<file path="src/rtl/prog_mem_loader.sv">
// Program/data memory with a boot sequencer: sweeps the array to zero, loads an image from a
// valid/ready stream, then releases the CPU and serves an instruction port and a data port.
module prog_mem_loader #(
    parameter int unsigned DATA_W         = 8,
    parameter int unsigned ADDR_W         = 8,
    parameter int unsigned DEPTH          = 256,
    parameter bit          CLEAR_ON_RESET = 1'b1
) (
    input  logic              clk,
    input  logic              rst,
    input  logic              load_valid,
    input  logic [DATA_W-1:0] load_data,
    input  logic              load_last,
    output logic              load_ready,
    output logic              cpu_rst,
    output logic              busy,
    output logic              load_err,
    output logic [ADDR_W:0]   load_count,
    input  logic [ADDR_W-1:0] addr_a,
    output logic [DATA_W-1:0] instr_out,
    input  logic              we_b,
    input  logic [ADDR_W-1:0] addr_b,
    input  logic [DATA_W-1:0] write_data_b,
    output logic [DATA_W-1:0] data_out_b
);

    localparam int unsigned     IDX_W    = (DEPTH > 1) ? $clog2(DEPTH) : 1;
    localparam logic [ADDR_W:0] LP_DEPTH = (ADDR_W + 1)'(DEPTH);
    localparam logic [IDX_W-1:0] LP_LAST = IDX_W'(DEPTH - 1);

    typedef enum logic [1:0] {StClear, StLoad, StRun} state_e;

    state_e            r_state, w_state_d;
    logic [DATA_W-1:0] r_mem [DEPTH];
    logic [IDX_W-1:0]  r_cptr;
    logic [ADDR_W:0]   r_lptr;
    logic              r_cpu_rst, r_busy, r_load_err;

    logic              w_accept, w_lfull, w_a_ok, w_b_ok, w_mem_we;
    logic [IDX_W-1:0]  w_mem_idx;
    logic [DATA_W-1:0] w_mem_wdata;

    assign w_lfull  = (r_lptr == LP_DEPTH);
    assign w_accept = load_valid & load_ready;
    assign w_a_ok   = ({1'b0, addr_a} < LP_DEPTH);
    assign w_b_ok   = ({1'b0, addr_b} < LP_DEPTH);

    always_ff @(posedge clk) begin
        if (rst) begin
            r_state <= CLEAR_ON_RESET ? StClear : StLoad;
        end else begin
            r_state <= w_state_d;
        end
    end

    always_comb begin
        w_state_d = r_state;
        unique case (r_state)
            StClear: if (r_cptr == LP_LAST) w_state_d = StLoad;
            StLoad:  if (w_accept && load_last) w_state_d = StRun;
            StRun:   w_state_d = StRun;
            default: w_state_d = StClear;
        endcase
    end

    // One shared write port: the sweep, the load stream and port B never overlap in time.
    always_comb begin
        load_ready  = 1'b0;
        w_mem_we    = 1'b0;
        w_mem_idx   = '0;
        w_mem_wdata = '0;
        unique case (r_state)
            StClear: begin
                w_mem_we  = 1'b1;
                w_mem_idx = r_cptr;
            end
            StLoad: begin
                load_ready  = 1'b1;
                w_mem_we    = load_valid & ~w_lfull;
                w_mem_idx   = r_lptr[IDX_W-1:0];
                w_mem_wdata = load_data;
            end
            StRun: begin
                w_mem_we    = we_b & w_b_ok;
                w_mem_idx   = addr_b[IDX_W-1:0];
                w_mem_wdata = write_data_b;
            end
            default: ;
        endcase
    end

    always_ff @(posedge clk) begin
        if (!rst && w_mem_we) begin
            r_mem[w_mem_idx] <= w_mem_wdata;
        end
    end

    always_ff @(posedge clk) begin
        if (rst) begin
            r_cptr     <= '0;
            r_lptr     <= '0;
            r_load_err <= 1'b0;
            r_cpu_rst  <= 1'b1;
            r_busy     <= 1'b1;
        end else begin
            r_cpu_rst <= (w_state_d != StRun);
            r_busy    <= (w_state_d != StRun);
            if (r_state == StClear) begin
                r_cptr <= r_cptr + IDX_W'(1);
            end
            if (w_accept) begin
                if (w_lfull) begin
                    r_load_err <= 1'b1;
                end else begin
                    r_lptr <= r_lptr + (ADDR_W + 1)'(1);
                end
            end
        end
    end

    // rst also holds the CPU in reset directly so it never sees a stale RUN for one cycle.
    assign cpu_rst    = r_cpu_rst | rst;
    assign busy       = r_busy;
    assign load_err   = r_load_err;
    assign load_count = r_lptr;

    assign instr_out  = (r_state == StRun && w_a_ok) ? r_mem[addr_a[IDX_W-1:0]] : '0;
    assign data_out_b = (r_state == StRun && w_b_ok) ? r_mem[addr_b[IDX_W-1:0]] : '0;

endmodule

</file>
<file path="config.mk">
export PLATFORM = ihp-sg13g2
export DESIGN_NAME = prog_mem_loader
export DESIGN_NICKNAME = d
export VERILOG_FILES = /design/src/rtl/prog_mem_loader.sv
export SDC_FILE = /design/constraint.sdc
export NUM_CORES = 2
export LEC_CHECK = 0
export ABC_AREA = 1
export BUFFER_PORTS_ARGS = -buffer_cell sg13g2_buf_2
export CAP_MARGIN = 10
export CORE_MARGIN = 25
export CORE_UTILIZATION = 45
export DETAILED_ROUTE_END_ITERATION = 7
export PLACE_DENSITY = 0.75
export SYNTH_ARGS = -nofsm -noshare
export SYNTH_HDL_FRONTEND = slang
export SYNTH_SLANG_ARGS = --single-unit
</file>
<file path="constraint.sdc">
create_clock -name clk -period 1.7 [get_ports clk]
set_clock_uncertainty 0.2 [all_clocks]
set_input_delay 0.17 -clock clk [delete_from_list [all_inputs] [get_ports clk]]
set_output_delay 0.17 -clock clk [all_outputs]
set_load 0.1 [all_outputs]
</file>
Word-level counts from Yosys, hierarchy flattened --
Memories as Yosys holds them, arrays and structs flattened. Cells that the tools add are included. W data, S select, Z words.
Operators by class: $add $sub $neg 2, equal/unequal tests 5, multiplexer cells 11, bitwise logic cells 4, reductions and logical operators 6
Operators by type and width (number):
- $pmux W8 S3 | 1
- $mux W8 | 2
- $pmux W8 S2 | 1
- $add A9 B1 Y9 const B | 1
- $eq A9 B9 Y1 const B | 1
- $add A8 B1 Y8 const B | 1
- $eq A8 B8 Y1 const B | 1
- $pmux W2 S3 | 1
- $mux W2 | 2
- $reduce_and A2 Y1 | 2
- $mux W1 | 3
- $pmux W1 S3 | 1
- $and A1 B1 Y1 | 2
- $eq A2 B1 Y1 const B | 1
- $eq A2 B2 Y1 const B | 1
- $logic_and A1 B1 Y1 | 2
- $logic_not A2 Y1 | 1
- $ne A2 B2 Y1 const B | 1
- $logic_not A1 Y1 | 1
- $not A1 Y1 | 1
- $or A1 B1 Y1 | 1
Storage, ports and cells: register bits after elaboration 21, memory bits (writable) 2048, input bits 37, output and inout bits 29, memories kept 1
Memory list:
- r_mem | depth 256, width 8, rd ports 2, clocked after memory_dff 0, wr ports 1, line 34 | logic [DATA_W-1:0] r_mem [DEPTH];

Depth between registers and ports, before layout --
word-level depth 7, depth in mapped cells 18, mapped depth without buffers 14

Least setup slack after synthesis --
OpenSTA, ideal clock, no wires.
path kind input port to output port, from input port addr_a[2], to output port instr_out[2], arrival time 1.786 ns, required time 1.330 ns, path slack -0.456 ns, stages on the path 14, path buffers 5, path through buf_4 -> buf_4 -> buf_4 -> buf_4 -> buf_4 -> o21ai_1 -> o21ai_1 -> nand2_1 -> nand3_1 -> nand3_1 -> nand3_1 -> nand3_1 -> nand3_1 -> nor2b_1
Between the ends: word-level cells in the longest chain between the ends 2
RTL lines:
- start, declared | line 19 | input logic [ADDR_W-1:0] addr_a,
- $mem_v2 Z256 W8
- $mux W8 | line 127 | assign instr_out = (r_state == StRun && w_a_ok) ? r_mem[addr_a[IDX_W-1:0]] : '0;
- end, declared | line 20 | output logic [DATA_W-1:0] instr_out,
Every way passes these cells.

Worst setup path after layout --
from input port addr_a[0], to output port instr_out[5]
The elaborated chain is that of the path after synthesis.

==> flow_metrics.py <==
metrics = {
    "outcome": {
        "outcome": "complete, but fails checks",
        "violations": "max-fanout violations, negative setup slack",
    },
    "clock_network": {
        "cts_tree": "built",
        "clk_path_buf_depth": 4,
        "clock_latency_ns": 0.47,
        "h-tree-depth": 6,
        "cts.sinks": 2069,
        "cts-root-buf": "buf_16",
        "numCtsBuffers": 340,
        "clkTransAtPathRegs_ns": 0.02,
    },
    "critical_path": {
        "critPathSlowestCell": "nand3_1",
        "crit_chain": "buf_2 -> buf_16 -> inv_8 -> buf_2 -> buf_16 -> buf_2 -> buf_2 -> buf_2 -> a21oi_1 -> o21ai_1 -> nand3_1 -> nand3_1 -> buf_4 -> nand3_1 -> nand3_1 -> nand3_1 -> buf_4 -> nand3_1 -> nor2b_2 -> buf_8 -> buf_16",
        "cp-end-kind": "primary output",
        "crit_type": "in2out",
        "worst_path_most_repeated_cell": "nand3_1",
        "worst_ep_required_time_ns": 1.33,
        "cp_max_fo": 8,
        "rrSetupSlack_ns": -0.42,
        "start_kind": "input port",
        "crit_arrival_ns": 2.60,
        "slowest_delay_ns": 0.27,
    },
    "synthesis": {
        "avgSynthCellArea_um2": 14.19,
        "netlist_area_um2": 232000,
        "synthCells": 16350,
        "synth_seq_area_share_pct": 43.68,
        "ys_warn_count": 1,
        "ys_seq_elements": 2069,
        "synth_cell_type_count": 35,
    },
    "timing": {
        "max_freq_mhz": 337.1,
        "final.min_clock_period_ns": 2.966,
        "finalHoldViolCount": 0,
        "fin_crit_sh_pct": 174.5,
        "tns_ns": -615.49,
        "slew_viol_final": 0,
        "setup_ws_ns": -1.266,
        "max-slew-margin-rel_pct": 81.17,
        "setup_viol": 2070,
        "tightest_slew_ns": 0.4723,
        "drv_fanout": 1,
        "rsz0062_at_grt": "true",
        "whs_ns": 0.08515,
    },
    "die": {
        "die_h_um": 768.1,
        "die-area_um2": 590000,
        "num_rows": 189,
        "tap_cells": 0,
        "die_w_um": 768.1,
        "io-pin-count": 66,
        "coreArea_um2": 512700,
        "start_util_pct": 45.26,
    },
    "layout": {
        "nFillCells": 27010,
        "drive_gt1_share_pct": 14.88,
        "multi_input_area_um2": 99230,
        "antenna_cells": 0,
        "seqCellArea_um2": 101500,
        "final_cell_count_no_fill": 22800,
        "area_delta_synth_final_pct": 30.58,
        "final_core_util_pct": 59.10,
        "nNetsFinal": 22830,
    },
    "pwr": {
        "power.switching_mw": 21.76,
        "power_mw": 121.1,
        "p_leak_nw": 15230,
        "clockPowerShare_pct": 37.9,
        "power_per_cell_area_nw_per_um2": 399.5,
        "swShare_pct": 17.98,
        "ir_drop_uv": 17040,
        "seq_power_share_pct": 54.5,
        "combinationalPowerShare_pct": 7.5,
        "intPower_mw": 99.28,
    },
    "routing": {
        "drt-pass1-iter-count": 5,
        "wl_per_cell_um": 30.23,
        "wl_um": 689100,
        "drt-initial-drc-count": 12500,
        "ant_nets": 0,
        "routed_via_density": 6.164,
        "drc": 0,
        "vias": 140500,
    },
    "grt": {
        "grt_pass1_vias": 130000,
        "antenna_found_initial": 5,
        "grt_usage_pct": 14.38,
        "grt-ovfl-total": 0,
        "grt_pass1_wl_um": 992500,
        "grt_start_max_net_pins": 17,
    },
    "place": {
        "dp_hpwl_um": 538600,
        "place_congestion": 0.5643,
        "dp.cells": 22360,
        "numPortBuffers": 65,
    },
    "job": {
        "drv_cap": 0,
    },
    "min_path": {
        "min_path_type": "reg2reg",
    },
}
==> critical path: cells and delay by family <==
family                 cells  cell delay [ns]
buffers and inverters     12             1.22
AND/OR/NAND/NOR            7             1.08
AO/OA/AOI/OAI              2             0.08
==> synthesized netlist by cell type, drive strengths merged <==
library cell     n  area, µm²
a21o             6      76.20
a21oi         1600      14520
a221oi           6      87.09
a22oi           39      423.1
and2            11      108.9
and3             2      25.40
buf           1762      26130
dfrbpq        2069     101400
inv           1180       6476
mux2             1      18.14
nand2         3384      25790
nand2b         307       2785
nand3         2075      18820
nand3b          29      368.3
nand4            2      21.77
nor2           137       1038
nor2b           24      250.4
nor3            32      297.6
nor4             2      21.77
o21ai         3682      33400
tiehi            1      7.258
xnor2            1      14.52
==> flip-flops by register name, summed over array words and instances (netlist names) <==
name / flops
r_cptr: 8
r_mem: 2048
r_state: 2
busy: 1
load_count: 9
load_err: 1
==> layer usage <==
metal / part of all wire (%) / routed length (µm) / up-vias / GRT usage, %
Metal1: - / - / 67190 / -
Metal2: 44 / 303400 / 64130 / 32.71
Metal3: 45 / 310400 / 8905 / 23.94
Metal4: 10 / 70280 / 327 / 1.551
Metal5: 0.74 / 5087 / - / 0.1622
==> area by class of cell <==
cell class                 instances  area share, %
sequential                      2069          33.48
inverter                        1180          2.174
multi-input combinational      11340          32.75
clock buffer                     350          5.232
tie                             2069          4.956
timing repair buffer            5792          21.41
==> metrics by stage <==
stage	area (µm²)	worst slack (ns)
after global placement	283600	-1.466
final	303000	-1.266
after global routing	303000	-1.385
after floorplan	252200	-0.1240
after detailed placement	283700	-1.512
after CTS	301400	-1.262
==> worst paths after layout <==
check / startpoint / to / depth (start not counted)
worst min register to register: r_mem[43][6]$_DFFE_PP_ / r_mem[43][6]$_DFFE_PP_ / 2
worst max register to register: r_state[0]$_SDFF_PP0_ / r_mem[149][2]$_DFFE_PP_ / 16
worst min-delay path: r_mem[43][6]$_DFFE_PP_ / r_mem[43][6]$_DFFE_PP_ / 2
worst max-delay path: addr_a[0] / instr_out[5] / 21
==> logic make-up (layout without fill, tap and decap cells) <==
logic type,after synthesis,after routing,share of synthesized area [%]
buffers and inverters,2942,7322,14.05
and+or+nand+nor,6005,6005,21.35
muxes,1,1,0.007819
other,1,2069,0.003128
xor gates and xnor gates,1,1,0.006255
AOI/OAI and AO/OA,5333,5333,20.91
DFF,2069,2069,43.68
==> cell usage in the layout (no fill, tap or decap), types with 15 or more instances in the layout <==
cell type      instances
nand3b_1              29
tiehi               2069
nor2b_2               15
inv_2                 36
nand2_2              578
buf_16               498
buf_4                827
nor2_1               109
a21oi_1             1567
inv_1               1131
buf_2                708
buf_1               3494
nand2b_1             307
dfrbpq_2              52
a21oi_2               33
dfrbpq_1            2017
o21ai_1             3682
nor3_1                28
buf_8                592
nand2_1             2806
nor2_2                28
dlygate4sd3_1         23
nand3_1             2075
a22oi_1               39
==> repair_timing <==
item,CTS,global route
pin swaps,166,182
setup buffers,40,57
hold buffers,23,0
gates resized for setup,254,238
hold endpoints to repair,467,0
endpoints found under the setup margin,2069,2072
==> power by group through the flow <==
stage	registers [mW]	logic (mW)	clock network (mW)
floorplan	66.6	4.78	0
global placement	66.6	8.37	0
detailed placement	66.6	8.51	0
CTS	66.0	8.67	45.6
global route	66.0	9.69	47.4
finish	66.0	9.11	45.9
(Power assumes the default switching activity.)
